File: src/rtl/axis_pkg.sv
// Shared definitions for the AXI-Stream framing path in front of the coprocessor.
// Holds the packer write-side FSM state type and the default stream/frame
// constants that are also used by myip_v1_0.
package axis_pkg;

   typedef enum logic {
      PASS = 1'b0,   // forwarding source words into the current frame
      PAD  = 1'b1    // filling the rest of a short frame with zero words
   } pack_state_e;

   localparam int C_AXIS_TDATA_WIDTH    = 32;
   localparam int NUMBER_OF_INPUT_WORDS = 4;
   localparam int FIFO_DEPTH            = 4;

endpackage

File: src/rtl/axis_sync_fifo.sv
// Synchronous first-word-fall-through FIFO.
// Ports:
//   clk, rst_n  : clock, asynchronous active-low reset (empties the FIFO)
//   push, wdata : write request and entry; ignored while full (no bypass)
//   pop         : removes the head entry; ignored while empty
//   head        : current head entry, zero while empty
//   full, empty : occupancy flags
module axis_sync_fifo
   import axis_pkg::*;
#(
   parameter int WIDTH = 33,
   parameter int DEPTH = 4
) (
   input  logic             clk,
   input  logic             rst_n,
   input  logic             push,
   input  logic [WIDTH-1:0] wdata,
   input  logic             pop,
   output logic [WIDTH-1:0] head,
   output logic             full,
   output logic             empty
);

   localparam int AW = $clog2(DEPTH);

   logic [WIDTH-1:0] mem [DEPTH];
   // One extra wrap bit tells full from empty when the indices match.
   logic [AW:0]      wptr;
   logic [AW:0]      rptr;
   logic             push_ok;
   logic             pop_ok;

   assign empty   = (wptr == rptr);
   assign full    = (wptr[AW] != rptr[AW]) && (wptr[AW-1:0] == rptr[AW-1:0]);
   assign push_ok = push && !full;
   assign pop_ok  = pop && !empty;
   assign head    = empty ? '0 : mem[rptr[AW-1:0]];

   always_ff @(posedge clk or negedge rst_n) begin
      if (!rst_n) begin
         wptr <= '0;
         rptr <= '0;
      end else begin
         if (push_ok) wptr <= wptr + 1'b1;
         if (pop_ok)  rptr <= rptr + 1'b1;
      end
   end

   // Storage carries no reset; the pointers alone define what is valid.
   always_ff @(posedge clk) begin
      if (push_ok) mem[wptr[AW-1:0]] <= wdata;
   end

endmodule

File: src/rtl/axis_frame_packer.sv
// Re-frames a raw 32-bit word stream into fixed-length frames of
// NUMBER_OF_INPUT_WORDS words for the coprocessor. Source TLAST only ends a
// frame early; the remainder of such a frame is filled with zero words.
// Ports:
//   ACLK, ARESETN          : clock, asynchronous active-low reset
//   S_AXIS_*               : input stream (TREADY out, TDATA/TLAST/TVALID in)
//   M_AXIS_*               : output stream (TVALID/TDATA/TLAST out, TREADY in)
//   FRAME_COUNT            : frames completed on the output, wrapping
//   PAD_COUNT              : frames that needed padding, saturating at 0xFF
module axis_frame_packer
   import axis_pkg::*;
#(
   parameter int C_AXIS_TDATA_WIDTH    = axis_pkg::C_AXIS_TDATA_WIDTH,
   parameter int NUMBER_OF_INPUT_WORDS = axis_pkg::NUMBER_OF_INPUT_WORDS,
   parameter int FIFO_DEPTH            = axis_pkg::FIFO_DEPTH
) (
   input  logic                          ACLK,
   input  logic                          ARESETN,
   output logic                          S_AXIS_TREADY,
   input  logic [C_AXIS_TDATA_WIDTH-1:0] S_AXIS_TDATA,
   input  logic                          S_AXIS_TLAST,
   input  logic                          S_AXIS_TVALID,
   output logic                          M_AXIS_TVALID,
   output logic [C_AXIS_TDATA_WIDTH-1:0] M_AXIS_TDATA,
   output logic                          M_AXIS_TLAST,
   input  logic                          M_AXIS_TREADY,
   output logic [15:0]                   FRAME_COUNT,
   output logic [7:0]                    PAD_COUNT
);

   localparam int WCNT_W = $clog2(NUMBER_OF_INPUT_WORDS);
   localparam logic [WCNT_W-1:0] WLAST = WCNT_W'(NUMBER_OF_INPUT_WORDS - 1);

   pack_state_e                   state;
   logic [WCNT_W-1:0]             wcnt;
   logic                          ready_en;
   logic                          full;
   logic                          empty;
   logic                          push;
   logic                          s_fire;
   logic                          m_fire;
   logic                          tlast_out;
   logic [C_AXIS_TDATA_WIDTH:0]   wdata;
   logic [C_AXIS_TDATA_WIDTH:0]   head;

   // ready_en keeps TREADY low until the first edge after reset release and
   // keeps TREADY free of any combinational path from the inputs.
   assign S_AXIS_TREADY = ready_en && (state == PASS) && !full;
   assign s_fire        = S_AXIS_TVALID && S_AXIS_TREADY;
   assign tlast_out     = (wcnt == WLAST);
   assign push          = (state == PASS) ? s_fire : !full;
   assign wdata         = (state == PASS) ? {tlast_out, S_AXIS_TDATA}
                                          : {tlast_out, {C_AXIS_TDATA_WIDTH{1'b0}}};

   assign M_AXIS_TVALID = !empty;
   assign M_AXIS_TDATA  = head[C_AXIS_TDATA_WIDTH-1:0];
   assign M_AXIS_TLAST  = head[C_AXIS_TDATA_WIDTH];
   assign m_fire        = M_AXIS_TVALID && M_AXIS_TREADY;

   axis_sync_fifo #(
      .WIDTH (C_AXIS_TDATA_WIDTH + 1),
      .DEPTH (FIFO_DEPTH)
   ) u_fifo (
      .clk   (ACLK),
      .rst_n (ARESETN),
      .push  (push),
      .wdata (wdata),
      .pop   (m_fire),
      .head  (head),
      .full  (full),
      .empty (empty)
   );

   always_ff @(posedge ACLK or negedge ARESETN) begin
      if (!ARESETN) begin
         state     <= PASS;
         wcnt      <= '0;
         ready_en  <= 1'b0;
         PAD_COUNT <= '0;
      end else begin
         ready_en <= 1'b1;
         if (push) begin
            wcnt <= tlast_out ? '0 : wcnt + 1'b1;
         end
         case (state)
            PASS: begin
               // Source TLAST on the frame's final word closes it normally.
               if (s_fire && S_AXIS_TLAST && !tlast_out) begin
                  state <= PAD;
                  if (PAD_COUNT != 8'hFF) PAD_COUNT <= PAD_COUNT + 8'd1;
               end
            end
            PAD: begin
               if (push && tlast_out) state <= PASS;
            end
            default: state <= PASS;
         endcase
      end
   end

   always_ff @(posedge ACLK or negedge ARESETN) begin
      if (!ARESETN) begin
         FRAME_COUNT <= '0;
      end else if (m_fire && M_AXIS_TLAST) begin
         FRAME_COUNT <= FRAME_COUNT + 16'd1;
      end
   end

endmodule

File: config.mk
export PLATFORM = ihp-sg13g2
export DESIGN_NAME = axis_frame_packer
export DESIGN_NICKNAME = d
export VERILOG_FILES = /design/src/rtl/axis_pkg.sv /design/src/rtl/axis_sync_fifo.sv /design/src/rtl/axis_frame_packer.sv
export SDC_FILE = /design/constraint.sdc
export NUM_CORES = 1
export LEC_CHECK = 0
export BUFFER_PORTS_ARGS = -buffer_cell sg13g2_buf_2
export CORE_MARGIN = 25
export CORE_UTILIZATION = 25
export CTS_CLUSTER_SIZE = 6
export DETAILED_ROUTE_END_ITERATION = 8
export GPL_TIMING_DRIVEN = 0
export PLACE_DENSITY = 0.51
export SYNTH_ARGS = -nofsm -noshare
export SYNTH_HDL_FRONTEND = slang
export SYNTH_HIERARCHICAL = 1
export SYNTH_SLANG_ARGS = --single-unit
File: constraint.sdc
create_clock -name ACLK -period 3.7 [get_ports ACLK]
set_clock_uncertainty 0.2 [all_clocks]
set_input_delay 0.37 -clock ACLK [delete_from_list [all_inputs] [get_ports ACLK]]
set_output_delay 0.37 -clock ACLK [all_outputs]
set_load 0.01 [all_outputs]
**Word-level counts from Yosys, hierarchy flattened**

Memories as Yosys holds them, arrays and structs flattened.
Index checks and enable logic that the tools add are counted.
W data, S select, Z words.

- Memory bits (read-only): 0
- Register bits: 34
- Output and inout port bits: 59
- Memory bits (writable): 132
- Memories kept: 1
- Bits in latches: 0
- Word-level logic and storage cells: 43

Memories:

| memory | words | bits a word | rd ports | clocked after memory_dff | wr ports | line | RTL |
|---|---|---|---|---|---|---|---|
| u_fifo.mem | 4 | 33 | 1 | 0 | 1 | axis_sync_fifo.sv:26 | `logic [WIDTH-1:0] mem [DEPTH];` |

- Muxes and demuxes: 9
- Bitwise gates (word level): 1
- Divide/modulo/power cells: 0
- Reductions and logical operators: 15
- Magnitude comparators: 0
- Shift-type cells: 0
- $add $sub $neg: 5
- Eq/ne operators: 5
- $mul: 0

Operators by type and width:

| kind | number |
|---|---|
| $mux W33 | 1 |
| $mux W32 | 1 |
| $add A16 B1 Y16 const B | 1 |
| $logic_and A1 B1 Y1 | 11 |
| $add A8 B1 Y8 const B | 1 |
| $ne A8 B8 Y1 const B | 1 |
| $add A3 B1 Y3 const B | 2 |
| $mux W1 | 5 |
| $eq A3 B3 Y1 | 1 |
| $logic_not A1 Y1 | 3 |
| $reduce_and A3 Y1 | 1 |
| $add A2 B1 Y2 const B | 1 |
| $eq A2 B2 Y1 | 1 |
| $eq A2 B2 Y1 const B | 1 |
| $mux W2 | 1 |
| $pmux W1 S2 | 1 |
| $ne A1 B1 Y1 | 1 |
| $not A1 Y1 | 1 |

**Logic depth before layout (Yosys ltp)**

Gate-level depths: netlist of run 1.

- Depth after elaboration: 9
- Gate-level depth with buffers: 12

**Modules after synthesis**

Netlist of run 1, hierarchy kept.

Modules (own cells, without submodules):

| module | sequential area each (um^2) | area each (um^2) | instances | cells an instance |
|---|---|---|---|---|
| axis_sync_fifo | 6760.5 | 11793.6 | 1 | 398 |
| axis_frame_packer | 1371.7 | 2556.5 | 1 | 146 |

**Worst setup path after synthesis of run 1**

OpenSTA, ideal clock, no wires.

- Path type: register -> register
- Start: register u_fifo.rptr[0]
- End: register FRAME_COUNT[11]
- Stages on the path, launching flop included: 12
- Arrival: 1578 ps
- Slack: 1798 ps
- Library setup time: 123 ps
- Clock period less this slack: 1902 ps
- Cell sequence: dfrbpq_1 > buf_2 > buf_8 > xnor2_1 > nand3_1 > buf_2 > buf_2 > inv_1 > nand3b_1 > nor4_2 > nand4_1 > xnor2_1

- Word-level cells in the longest chain between the ends: 4

Ends and longest elaborated chain:

| what | line | RTL |
|---|---|---|
| start: declaration | axis_sync_fifo.sv:29 | `logic [AW:0] rptr;` |
| start signal: assignment | axis_sync_fifo.sv:45 | `if (pop_ok) rptr <= rptr + 1'b1;` |
| $eq A3 B3 Y1 (*) | axis_sync_fifo.sv:33 | `assign empty = (wptr == rptr);` |
| named net empty | axis_frame_packer.sv:38 | `logic empty;` |
| $logic_not A1 Y1 | axis_frame_packer.sv:55 | `assign M_AXIS_TVALID = !empty;` |
| $logic_and A1 B1 Y1 | axis_frame_packer.sv:58 | `assign m_fire = M_AXIS_TVALID && M_AXIS_TREADY;` |
| $logic_and A1 B1 Y1 (*) | axis_frame_packer.sv:104 | `end else if (m_fire && M_AXIS_TLAST) begin` |
| end signal: assignment | axis_frame_packer.sv:105 | `FRAME_COUNT <= FRAME_COUNT + 16'd1;` |
| end: declaration | axis_frame_packer.sv:27 | `output logic [15:0] FRAME_COUNT,` |

The timed path passes the listed nets; every way through them passes the cells marked *.
A chain may end at the register's enable or synchronous reset.

**Worst setup path in the final report of run 1**

Ends and elaborated chain as after synthesis.

==> results of run 1 <==
[Yosys cell counts, types with 3 or more instances]
cell type,count,area (um2)
dfrbpq_1,166,8130
mux2_1,108,1960
and2_1,38,345
mux4_1,33,1260
nor2b_1,33,299
mux2_2,26,519
xnor2_1,25,363
nand2_1,15,109
inv_1,11,59.9
buf_16,9,408
buf_2,9,81.6
nand3_1,9,81.6
nor3_1,9,81.6
buf_1,8,58.1
buf_8,7,165
nor2_1,7,50.8
nand4_1,6,65.3
xor2_1,6,87.1
o21ai_1,3,27.2
[per-stage QoR]
step                hold slack [ns]  worst slack [ns]   util  power (mW)
floorplan                    0.0603              1.80      -        5.70
finish                       0.0573             0.743  0.320        8.46
global route                 0.0427             0.405  0.320        8.95
detailed placement           0.0757             0.633  0.293        6.67
CTS                          0.0303             0.618  0.320        8.61
global placement             0.0703              1.31  0.289        6.57
[layout make-up]
cell class	instances	area share
flip-flops and latches	166	0.453
multi-input cells	331	0.302
clock buffers	49	0.0838
repair buffers	129	0.0618
tie cells	133	0.0538
plain buffers	34	0.0405
inverters	11	0.00334
clock inverters	6	0.00182
[report_power, final]
part | total, mW | internal (mW) | switching, mW
registers | 3.76 | 3.50 | 0.261
logic | 2.79 | 1.65 | 1.14
clock network | 1.91 | 1.29 | 0.620
[worst reg2reg max path, stage by stage (launching register included)]
cell      delay [ns]
dfrbpq_1        0.17
buf_2           0.10
buf_8           0.09
buf_1           0.31
xnor2_1         0.18
nand3_1         0.07
buf_2           0.11
buf_1           0.19
buf_2           0.15
buf_1           0.19
inv_1           0.12
nand3b_1        0.24
nor4_2          0.23
buf_1           0.21
nand4_1         0.16
xnor2_1         0.11
[cell families after synthesis]
group,count (synthesis)
mux,167
flops,166
simple gates,127
buf+inv,45
xor+xnor,31
compound gates,6
other cells,2
[layer usage]
layer,GRT usage,part of all wire,vias up
Metal2,0.103,0.51,2103
Metal3,0.0810,0.48,5
Metal5,0,0,-
Metal1,-,-,2586
Metal4,0,0.0022,0
[state kept, by name, indices dropped and copies added (netlist names)]
register,cells
u_fifo/rptr,3
FRAME_COUNT,16
state,1
PAD_COUNT,8
wcnt,2
ready_en,1
u_fifo/wptr,3
u_fifo/mem,132
[final timing paths]
check | from | to | slack, ns
worst max-delay path | u_fifo/rptr[0] | FRAME_COUNT[11] | 0.74
worst min-delay path | M_AXIS_TREADY | FRAME_COUNT[0] | 0.06
worst max register to register | u_fifo/rptr[0] | FRAME_COUNT[11] | 0.74
worst min register to register | wcnt[1] | wcnt[1] | 0.08
max in group asynchronous | ARESETN | state | 2.56
min in group asynchronous | ARESETN | wcnt[0] | 0.24
==> tab_implementation.tex, run 1 <==
\begin{tabular}{lr}
\hline
Metric & Value \\
\hline
\multicolumn{2}{l}{\textbf{Outcome}} \\
\quad Status & finished, violations left \\
\quad Violated checks & fanout limit \\
\multicolumn{2}{l}{\textbf{Clocking}} \\
\quad Clock sink total & 166 \\
\quad CTS tree & done \\
\quad Later-pin clock latency in the skew report & roughly 0.37 ns \\
\quad Reg clk slew, reported paths & about 0.040 ns \\
\quad Clock H-tree levels & 5 \\
\quad CTS-repair resized insts & 0 \\
\quad Post-CTS setup-driven buffer insertion count & 0 \\
\quad Total clock buffers created by CTS & 49 \\
\quad CTS Buffer Depth & 3 \\
\quad CTS Hold Bufs & 0 \\
\quad Clock root buffer master & buf\_8 \\
\multicolumn{2}{l}{\textbf{Global route}} \\
\quad Gr usage total & 0.0455 \\
\quad First-pass GRT wire length & around 43 mm \\
\quad Pin count of the biggest net entering global routing & 17 \\
\quad Total grt overflow & 0 \\
\quad Number of global-route vias before repair & around 5500 \\
\quad Antenna violations before repair & 0 \\
\multicolumn{2}{l}{\textbf{Timing}} \\
\quad Sum of negative setup slack & 0 ns \\
\quad Minimum period implied by the final worst setup slack & around 3.0 ns \\
\quad Fmax & approximately 0.34 GHz \\
\quad Number of endpoints failing setup at the final stage & 0 \\
\quad Unrepaired setup endpoints after global routing & no \\
\quad Ratio of final minimum period to clock period & 0.799 \\
\quad Worst max-slew margin expressed relative to the limit & 0.804 \\
\quad Pins over their fanout limit & 1 \\
\quad Transition time of the tightest slew-check pin & between 0.4 and 0.5 ns \\
\quad Number of slew-limit violations in the final report & 0 \\
\quad Hold violation total from the final report & 0 \\
\multicolumn{2}{l}{\textbf{Synthesis}} \\
\quad Flop and latch count out of synthesis & around 170 \\
\quad Cell area after technology mapping & roughly 0.014 mm2 \\
\quad Average cell area after synthesis & between 20 and 30 um2 \\
\quad Count of unique library cells instantiated by Yosys & 30 \\
\quad Xor/xnor share of the synthesized area & 0.0314 \\
\quad Mux share of post-synthesis cell area & 0.260 \\
\quad Register area share after synthesis & 0.567 \\
\quad Combinational family with the most area after synthesis & multiplexers \\
\quad Area fraction in and, or, nand and nor cells after synthesis & 0.0817 \\
\quad Primary FF master, synth & dfrbpq\_1 \\
\quad Count of yosys warnings during synthesis & 4 \\
\quad Share of the synthesized area in compound gates (AO/OA/AOI/OAI) & 0.00405 \\
\quad Gate count of the mapped netlist & 544 \\
\multicolumn{2}{l}{\textbf{Setup path}} \\
\quad Kind of cell adding the most delay to the critical path & buffers and inverters \\
\quad WP depth & 15 \\
\quad Buffering stage count on the worst path with inverters included & 9 \\
\quad Critical-path maximum fanout & 8 \\
\quad Critical path class & register to register \\
\quad Req. time, crit path & 3.75 ns \\
\quad Endpoint type of the worst setup path & register \\
\quad Type of element launching the critical path & register \\
\quad Largest incremental delay on the critical path & 0.31 ns \\
\quad Slowest-stage cell, CP & buf\_1 \\
\quad Cells on worst reg2reg path & 15 \\
\quad Sequence of cells on the critical path & buf\_2, buf\_8, buf\_1, xnor2\_1, nand3\_1, buf\_2, buf\_1, buf\_2, buf\_1, inv\_1, nand3b\_1, nor4\_2, buf\_1, nand4\_1, xnor2\_1 \\
\quad Arr. time, crit path & about 3 ns \\
\quad Crit path top cell by count & buf\_1 \\
\multicolumn{2}{l}{\textbf{Floorplan}} \\
\quad Vertical extent of the die & between 200 and 300 um \\
\quad Count of pins on the block boundary & 96 \\
\quad Effective utilization at floorplan & 0.256 \\
\quad Area of the core & 0.0560 mm2 \\
\quad Placement Rows & 62 \\
\quad Number of tap cells added at floorplan & 0 \\
\quad Die width & around 290 um \\
\quad Overall die area & roughly 0.084 mm2 \\
\multicolumn{2}{l}{\textbf{Cells and area}} \\
\quad Signed area change from the synthesized netlist to the final layout & 25.1\% \\
\quad Area of the multi-input gates & $\sim$0.0054 mm2 \\
\quad Highest-count cells in the layout ignoring fill and taps & 166 x dfrbpq\_1, 133 x tiehi, 108 x mux2\_1 \\
\quad Number of inserted filler cells in the final layout & 3595 \\
\quad Most common library cell in the layout ignoring fill and taps & dfrbpq\_1 \\
\quad Non-filler instance count after layout & approximately 860 \\
\quad Sequential cell area & roughly 0.0081 mm2 \\
\quad Total number of nets in the final design & 892 \\
\quad Share of final-layout standard cells stronger than drive strength 1 & 0.233 \\
\quad N\_diodes & 0 \\
\quad Final Cell Area & roughly 0.018 mm2 \\
\multicolumn{2}{l}{\textbf{Route}} \\
\quad Average routed wire per standard cell & between 30 and 40 um \\
\quad Total wire length & 28.5 mm \\
\quad DRT Metal2 WL & around 15 mm \\
\quad Routed wl Metal3 & $\sim$14 mm \\
\quad Total via count in the routed design & about 4700 \\
\quad Count of nets left with antenna violations after detail routing & 0 \\
\quad Number of design rule violations left after detail routing & 0 \\
\quad First-pass iteration count of the detailed router & 4 \\
\quad Number of vias per cell after detailed routing & approximately 5.5 \\
\quad Iteration-0 DRC count of the detailed router & 117 \\
\quad Metal4 wirelength from detailed routing & approximately 63 um \\
\multicolumn{2}{l}{\textbf{Hold path}} \\
\quad Class of the tightest hold or removal check & primary input to register \\
\quad Cell depth of the worst min-delay path & 3 \\
\multicolumn{2}{l}{\textbf{Power}} \\
\quad Worst-case vdd ir drop & between 3 and 4 mV \\
\quad Pwr dens & roughly 470 mW/mm2 \\
\quad P\_leak & $\sim$2500 nW \\
\multicolumn{2}{l}{\textbf{Placement}} \\
\quad Count of placed standard cells including taps & roughly 800 \\
\quad Weighted congestion reported at the end of routability-driven placement & 0.509 \\
\quad Number of I/O port buffers & 95 \\
\quad HPWL Detailed & roughly 21 mm \\
\quad Placed standard-cell area & about 0.016 mm2 \\
\multicolumn{2}{l}{\textbf{Job}} \\
\quad Max-cap viol count & 0 \\
\hline
\end{tabular}
(Power assumes the default switching activity.)
==> run 2: changes to the inputs <==
==> constraint.sdc (replaced) <==
create_clock -name ACLK -period 2.9 [get_ports ACLK]
set_clock_uncertainty 0.2 [all_clocks]
set_input_delay 0.29 -clock ACLK [delete_from_list [all_inputs] [get_ports ACLK]]
set_output_delay 0.29 -clock ACLK [all_outputs]
set_load 0.01 [all_outputs]
==> run 2 against run 1 <==
The flow still finishes with violations (fanout limit). Fmax is 14% higher. Total power is 28% higher. Core utilization is 0.17 points higher. Flip-flop and latch count stayed put. Setup slack worse by 0.43 ns. Global-route usage hardly changed. Worst hold slack worse by 0.030 ns. Count of clock-buffer cells in the layout stayed put. Clock power is 28% higher. Non-clock buffer count is 6 higher. Critical path depth stayed put.
==> tab_implementation.tex, run 2 (synthesis results as in run 1) <==
\begin{tabular}{lr}
\hline
Metric & Value \\
\hline
\multicolumn{2}{l}{\textbf{Outcome}} \\
\quad Violated checks & fanout limit (unchanged) \\
\quad Status & finished, violations left (unchanged) \\
\multicolumn{2}{l}{\textbf{Placement}} \\
\quad Number of I/O port buffers & 95 (unchanged) \\
\quad Weighted congestion reported at the end of routability-driven placement & 0.509 (unchanged) \\
\quad HPWL Detailed & 21.0 mm (unchanged) \\
\multicolumn{2}{l}{\textbf{Global route}} \\
\quad Gr usage total & 0.0456 (was 0.0455) \\
\quad Total grt overflow & 0 (unchanged) \\
\quad Pin count of the biggest net entering global routing & 17 (unchanged) \\
\quad Number of global-route vias before repair & 5515 (was 5484) \\
\quad Antenna violations before repair & 0 (unchanged) \\
\quad First-pass GRT wire length & 42.7 mm (was 42.5 mm) \\
\multicolumn{2}{l}{\textbf{Clocking}} \\
\quad CTS Buffer Depth & 3 (unchanged) \\
\quad CTS tree & done (unchanged) \\
\quad Clock H-tree levels & 5 (unchanged) \\
\quad Total clock buffers created by CTS & 49 (unchanged) \\
\quad Reg clk slew, reported paths & 0.03 ns (was 0.04 ns) \\
\quad Clock sink total & 166 (unchanged) \\
\quad Clock root buffer master & buf\_8 (unchanged) \\
\quad Later-pin clock latency in the skew report & 0.37 ns (about the same) \\
\multicolumn{2}{l}{\textbf{Setup path}} \\
\quad Critical path class & register to register (unchanged) \\
\quad Critical-path maximum fanout & 8 (unchanged) \\
\quad Endpoint type of the worst setup path & register (unchanged) \\
\quad Type of element launching the critical path & register (unchanged) \\
\quad Arr. time, crit path & 2.64 ns (was 3.01 ns) \\
\quad Req. time, crit path & 2.95 ns (was 3.75 ns) \\
\multicolumn{2}{l}{\textbf{Floorplan}} \\
\quad Placement Rows & 62 (unchanged) \\
\quad Area of the core & 0.0560 mm2 (unchanged) \\
\quad Number of tap cells added at floorplan & 0 (unchanged) \\
\quad Count of pins on the block boundary & 96 (unchanged) \\
\quad Die width & 290 um (unchanged) \\
\quad Vertical extent of the die & 290 um (unchanged) \\
\quad Overall die area & 0.0839 mm2 (unchanged) \\
\quad Effective utilization at floorplan & 0.256 (unchanged) \\
\multicolumn{2}{l}{\textbf{Route}} \\
\quad Number of design rule violations left after detail routing & 0 (unchanged) \\
\quad Number of vias per cell after detailed routing & 5.45 (was 5.46) \\
\quad Routed wl Metal3 & 13.8 mm (about the same) \\
\quad First-pass iteration count of the detailed router & 4 (unchanged) \\
\quad Total wire length & 28.6 mm (was 28.5 mm) \\
\quad Metal4 wirelength from detailed routing & 63 um (unchanged) \\
\quad Total via count in the routed design & 4711 (was 4694) \\
\quad DRT Metal2 WL & 14.7 mm (about the same) \\
\quad Iteration-0 DRC count of the detailed router & 130 (was 117) \\
\quad Average routed wire per standard cell & 33.0 um (was 33.2 um) \\
\quad Count of nets left with antenna violations after detail routing & 0 (unchanged) \\
\multicolumn{2}{l}{\textbf{Timing}} \\
\quad Worst max-slew margin expressed relative to the limit & 0.807 (was 0.804) \\
\quad Minimum period implied by the final worst setup slack & 2.59 ns (was 2.96 ns) \\
\quad Fmax & 0.386 GHz (was 0.338 GHz) \\
\quad Hold violation total from the final report & 0 (unchanged) \\
\quad Number of slew-limit violations in the final report & 0 (unchanged) \\
\quad Ratio of final minimum period to clock period & 0.893 (was 0.799) \\
\quad Final hold slack & 0.0271 ns (was 0.0573 ns) \\
\quad Number of endpoints failing setup at the final stage & 0 (unchanged) \\
\quad Pins over their fanout limit & 1 (unchanged) \\
\quad Unrepaired setup endpoints after global routing & no (unchanged) \\
\quad Transition time of the tightest slew-check pin & 0.484 ns (was 0.492 ns) \\
\multicolumn{2}{l}{\textbf{Cells and area}} \\
\quad N\_diodes & 0 (unchanged) \\
\quad Share of the core filled with cells in the final layout & 0.322 (was 0.320) \\
\quad Most common library cell in the layout ignoring fill and taps & dfrbpq\_1 (unchanged) \\
\quad Signed area change from the synthesized netlist to the final layout & 25.7\% (was 25.1\%) \\
\quad Highest-count cells in the layout ignoring fill and taps & 166 x dfrbpq\_1, 133 x tiehi, 108 x mux2\_1, 108 x buf\_2, 40 x buf\_8 (was 166 x dfrbpq\_1, 133 x tiehi, 108 x mux2\_1) \\
\quad Number of flip-flops under the largest register name & 132 (unchanged) \\
\quad Total number of nets in the final design & 898 (was 892) \\
\quad Share of final-layout standard cells stronger than drive strength 1 & 0.236 (was 0.233) \\
\multicolumn{2}{l}{\textbf{Power}} \\
\quad Worst-case vdd ir drop & 4.90 mV (was 3.85 mV) \\
\quad P\_leak & 2500 nW (about the same) \\
\quad Overall power after layout & 10.8 mW (was 8.46 mW) \\
\quad Pwr dens & 599 mW/mm2 (was 471 mW/mm2) \\
\multicolumn{2}{l}{\textbf{Hold path}} \\
\quad Class of the tightest hold or removal check & primary input to register (unchanged) \\
\multicolumn{2}{l}{\textbf{Job}} \\
\quad Max-cap viol count & 0 (unchanged) \\
\hline
\end{tabular}
-- run 2: path summary, 6_finish.rpt --
path | from | end | slack, ns | depth (start not counted)
setup / recovery | u_fifo/rptr[0] | FRAME_COUNT[11] | 0.31 | 15
hold / removal | S_AXIS_TDATA[16] | u_fifo/mem[3][16] | 0.03 | 3
setup reg to reg | u_fifo/rptr[0] | FRAME_COUNT[11] | 0.31 | 15
hold reg to reg | wcnt[1] | wcnt[1] | 0.08 | 1
max in group asynchronous | ARESETN | state | 1.85 | 4
min in group asynchronous | ARESETN | wcnt[0] | 0.16 | 2
-- run 2: stage by stage --
| stage | cell area [um2] | setup TNS [ns] | setup WS [ns] | instances |
|---|---|---|---|---|
| 6_report | 18000 | 0 | 0.311 | 865 |
| 5_1_grt | 18000 | 0 | 0.0253 | 865 |
| 4_1_cts | 18000 | 0 | 0.0646 | 865 |
| 3_5_place_dp | 16400 | -0.917 | -0.167 | 804 |
| 3_3_place_gp | 16200 | 0 | 0.515 | 770 |
| 2_1_floorplan | 15300 | 0 | 0.998 | 675 |
-- run 2: layout make-up --
class	count	area, um2
repair buffers	135	1200
clock inverters	6	32.7
plain buffers	34	728
inverters	11	59.9
flip-flops and latches	166	8130
fillers	3596	38000
clock buffers	49	1500
tie cells	133	965
multi-input cells	331	5420
-- run 2: what timing repair did --
| action | 4_1_cts | 5_1_grt |
|---|---|---|
| setup buffers | 1 | 0 |
| gates cloned | 0 | 0 |
| endpoints found under the hold margin | 9 | 0 |
| hold buffers | 5 | 0 |
| endpoints found under the setup margin | 9 | 9 |
| pin swaps | 0 | 0 |
| resized for setup | 2 | 2 |
-- run 2: power by group --
part           internal [mW]  switching (mW)
Sequential              4.47           0.332
Clock                   1.64           0.792
Combinational           2.11            1.45
-- run 2: critical path, stage by stage, from the launching register on --
cell	delay, ns
dfrbpq_1	0.17
buf_2	0.10
buf_8	0.09
buf_2	0.19
xnor2_1	0.14
nand3_1	0.07
buf_2	0.11
buf_2	0.14
buf_2	0.12
buf_1	0.19
inv_1	0.12
nand3b_1	0.18
nor4_2	0.22
buf_2	0.18
nand4_1	0.14
xnor2_1	0.11
-- run 2: metal layers --
metal	part of all wire	track usage
Metal5	0	0
Metal4	0.0022	0
Metal3	0.48	0.0810
Metal2	0.52	0.103
==> run 3: changes to the inputs <==
--- a/config.mk
+++ b/config.mk
@@ -7,11 +7,11 @@
 export LEC_CHECK = 0
 export BUFFER_PORTS_ARGS = -buffer_cell sg13g2_buf_2
 export CORE_MARGIN = 25
-export CORE_UTILIZATION = 25
+export CORE_UTILIZATION = 40
 export CTS_CLUSTER_SIZE = 6
 export DETAILED_ROUTE_END_ITERATION = 8
 export GPL_TIMING_DRIVEN = 0
-export PLACE_DENSITY = 0.51
+export PLACE_DENSITY = 0.7
 export SYNTH_ARGS = -nofsm -noshare
 export SYNTH_HDL_FRONTEND = slang
 export SYNTH_HIERARCHICAL = 1
==> run 3 against run 2 <==
The run still ends with fanout limit unresolved. Final cell count increased by 2.3%. First-iteration DRC count increased by 39%. Sequential share of layout area decreased by 0.75 points. Die area decreased by 32%. Critical endpoint unchanged. Largest cell class unchanged. Largest power group unchanged.
==> tab_implementation.tex, run 3 (synthesis results as in run 1) <==
\begin{tabular}{lr}
\hline
Metric & Value \\
\hline
\multicolumn{2}{l}{\textbf{Outcome}} \\
\quad Status & finished, violations left (unchanged) \\
\quad Violated checks & fanout limit (unchanged) \\
\multicolumn{2}{l}{\textbf{Timing}} \\
\quad Final hold slack & 0.0262 ns (was 0.0271 ns) \\
\quad Unrepaired setup endpoints after global routing & no (unchanged) \\
\quad Minimum period implied by the final worst setup slack & 2.56 ns (was 2.59 ns) \\
\quad Pins over their fanout limit & 1 (unchanged) \\
\quad Worst max-slew margin expressed relative to the limit & 0.818 (was 0.807) \\
\quad Transition time of the tightest slew-check pin & 0.456 ns (was 0.484 ns) \\
\quad Hold violation total from the final report & 0 (unchanged) \\
\quad Number of endpoints failing setup at the final stage & 0 (unchanged) \\
\quad Setup slack after layout & 0.340 ns (was 0.311 ns) \\
\quad Number of slew-limit violations in the final report & 0 (unchanged) \\
\quad Ratio of final minimum period to clock period & 0.883 (was 0.893) \\
\quad Fmax & 0.391 GHz (was 0.386 GHz) \\
\quad Sum of negative setup slack & 0 ns (unchanged) \\
\multicolumn{2}{l}{\textbf{Setup path}} \\
\quad Req. time, crit path & 2.95 ns (about the same) \\
\quad Type of element launching the critical path & register (unchanged) \\
\quad Critical-path maximum fanout & 8 (unchanged) \\
\quad Endpoint type of the worst setup path & register (unchanged) \\
\quad Critical path class & register to register (unchanged) \\
\quad Arr. time, crit path & 2.61 ns (was 2.64 ns) \\
\multicolumn{2}{l}{\textbf{Floorplan}} \\
\quad Number of tap cells added at floorplan & 0 (unchanged) \\
\quad Placement Rows & 49 (was 62) \\
\quad Die width & 239 um (was 290 um) \\
\quad Overall die area & 0.0573 mm2 (was 0.0839 mm2) \\
\quad Count of pins on the block boundary & 96 (unchanged) \\
\quad Vertical extent of the die & 239 um (was 290 um) \\
\quad Effective utilization at floorplan & 0.411 (was 0.256) \\
\quad Area of the core & 0.0349 mm2 (was 0.0560 mm2) \\
\multicolumn{2}{l}{\textbf{Cells and area}} \\
\quad Signed area change from the synthesized netlist to the final layout & 27.9\% (was 25.7\%) \\
\quad Most common library cell in the layout ignoring fill and taps & dfrbpq\_1 (unchanged) \\
\quad N\_diodes & 0 (unchanged) \\
\quad Non-filler instance count after layout & 885 (was 865) \\
\quad Number of flip-flops under the largest register name & 132 (unchanged) \\
\quad Number of inserted filler cells in the final layout & 1848 (was 3596) \\
\quad Highest-count cells in the layout ignoring fill and taps & 166 x dfrbpq\_1, 133 x tiehi, 108 x mux2\_1 (was 166 x dfrbpq\_1, 133 x tiehi, 108 x mux2\_1, 108 x buf\_2, 40 x buf\_8) \\
\quad Total number of nets in the final design & 918 (was 898) \\
\quad Share of final-layout standard cells stronger than drive strength 1 & 0.229 (was 0.236) \\
\multicolumn{2}{l}{\textbf{Global route}} \\
\quad Pin count of the biggest net entering global routing & 17 (unchanged) \\
\quad First-pass GRT wire length & 39.2 mm (was 42.7 mm) \\
\quad Total grt overflow & 0 (unchanged) \\
\quad Number of global-route vias before repair & 5446 (was 5515) \\
\quad Antenna violations before repair & 0 (unchanged) \\
\quad Gr usage total & 0.0602 (was 0.0456) \\
\multicolumn{2}{l}{\textbf{Clocking}} \\
\quad Total clock buffers created by CTS & 49 (unchanged) \\
\quad Clock root buffer master & buf\_8 (unchanged) \\
\quad Reg clk slew, reported paths & 0.03 ns (about the same) \\
\quad CTS Buffer Depth & 3 (unchanged) \\
\quad Later-pin clock latency in the skew report & 0.37 ns (about the same) \\
\quad CTS tree & done (unchanged) \\
\quad Clock H-tree levels & 5 (unchanged) \\
\quad Clock sink total & 166 (unchanged) \\
\multicolumn{2}{l}{\textbf{Job}} \\
\quad Max-cap viol count & 0 (unchanged) \\
\multicolumn{2}{l}{\textbf{Power}} \\
\quad Reg power frac & 0.449 (was 0.445) \\
\quad Pwr dens & 585 mW/mm2 (was 599 mW/mm2) \\
\quad Sw Share & 0.232 (was 0.238) \\
\quad Power Internal & 8.24 mW (was 8.23 mW) \\
\quad Fraction of power consumed by the clock network & 0.224 (was 0.225) \\
\quad Overall power after layout & 10.7 mW (was 10.8 mW) \\
\quad Power share of the combinational group & 0.328 (was 0.330) \\
\quad Worst-case vdd ir drop & 17.0 mV (was 4.90 mV) \\
\quad Power dissipated by switching net loads & 2.49 mW (was 2.58 mW) \\
\quad P\_leak & 1180 nW (was 2500 nW) \\
\multicolumn{2}{l}{\textbf{Route}} \\
\quad Iteration-0 DRC count of the detailed router & 181 (was 130) \\
\quad Metal4 wirelength from detailed routing & 34 um (was 63 um) \\
\quad Number of design rule violations left after detail routing & 0 (unchanged) \\
\quad Total wire length & 25.4 mm (was 28.6 mm) \\
\quad Number of vias per cell after detailed routing & 5.43 (was 5.45) \\
\quad DRT Metal2 WL & 14.0 mm (was 14.7 mm) \\
\quad Routed wl Metal3 & 11.4 mm (was 13.8 mm) \\
\quad Count of nets left with antenna violations after detail routing & 0 (unchanged) \\
\quad Total via count in the routed design & 4809 (was 4711) \\
\quad Average routed wire per standard cell & 28.8 um (was 33.0 um) \\
\quad First-pass iteration count of the detailed router & 4 (unchanged) \\
\multicolumn{2}{l}{\textbf{Placement}} \\
\quad Count of placed standard cells including taps & 803 (was 804) \\
\quad HPWL Detailed & 18.7 mm (was 21.0 mm) \\
\quad Weighted congestion reported at the end of routability-driven placement & 0.520 (was 0.509) \\
\quad Worst Setup Slack post-DPL & -0.0560 ns (was -0.167 ns) \\
\quad Number of I/O port buffers & 95 (unchanged) \\
\multicolumn{2}{l}{\textbf{Hold path}} \\
\quad Class of the tightest hold or removal check & primary input to register (unchanged) \\
\hline
\end{tabular}
[run 3: stage by stage]
step,instance area [um2],utilization
after floorplan,15300,-
after global placement,16200,0.463
after detailed placement,16400,0.469
after CTS,18100,0.519
after global routing,18300,0.525
final,18300,0.525
[run 3: critical path, cell delays in order, from the launching register on]
cell and delay (ns):
dfrbpq_1 0.17, buf_2 0.10, buf_8 0.09, buf_2 0.18
xnor2_1 0.12, nand3_1 0.06, buf_2 0.11, buf_1 0.20
buf_2 0.15, buf_1 0.18, inv_1 0.09, nand3b_1 0.19
nor4_2 0.15, buf_2 0.16, nand4_1 0.16, xnor2_1 0.12
[run 3: final cells by class]
type                            instances  area, um2  area share
Tie cell                              133        965      0.0526
Timing Repair Buffer                  155       1510      0.0824
Buffer                                 34        728      0.0397
Inverter                               11       59.9     0.00326
Multi-Input combinational cell        331       5420       0.295
Clock buffer                           49       1500      0.0820
Clock inverter                          6       32.7     0.00178
Sequential cell                       166       8130       0.443
[run 3: layer usage]
layer   global-route usage  up-vias  share of wire
Metal1                   -     2629              -
Metal2               0.146     2161           0.55
Metal3              0.0992       19           0.45
Metal4                   0        0         0.0013
Metal5                   0        -              0
[run 3: worst paths after layout]
kind,to,slack (ns),start,cells past startpoint
max,FRAME_COUNT[11],0.34,u_fifo/rptr[0],15
min,u_fifo/mem[2][22],0.03,S_AXIS_TDATA[22],3
max reg2reg,FRAME_COUNT[11],0.34,u_fifo/rptr[0],15
min reg2reg,u_fifo/wptr[2],0.08,u_fifo/wptr[2],1
max in group asynchronous,PAD_COUNT[0],1.86,ARESETN,4
min in group asynchronous,FRAME_COUNT[6],0.06,ARESETN,2
[run 3: repair_timing]
item / CTS / global route
setup endpoints to repair: 3 / 8
hold endpoints to repair: 22 / 35
setup buffers: 0 / 4
hold buffers: 11 / 12
gates cloned: 0 / 0
pin swaps: 0 / 1
resized for setup: 1 / 2
[run 3: power groups by stage]
stage          Combinational, mW  Clock [mW]  Sequential [mW]
2_1_floorplan               2.54           0             4.74
3_3_place_gp                3.44           0             4.83
3_5_place_dp                3.56           0             4.85
4_1_cts                     3.59        2.43             4.82
5_1_grt                     3.84        2.54             4.90
6_report                    3.52        2.40             4.82
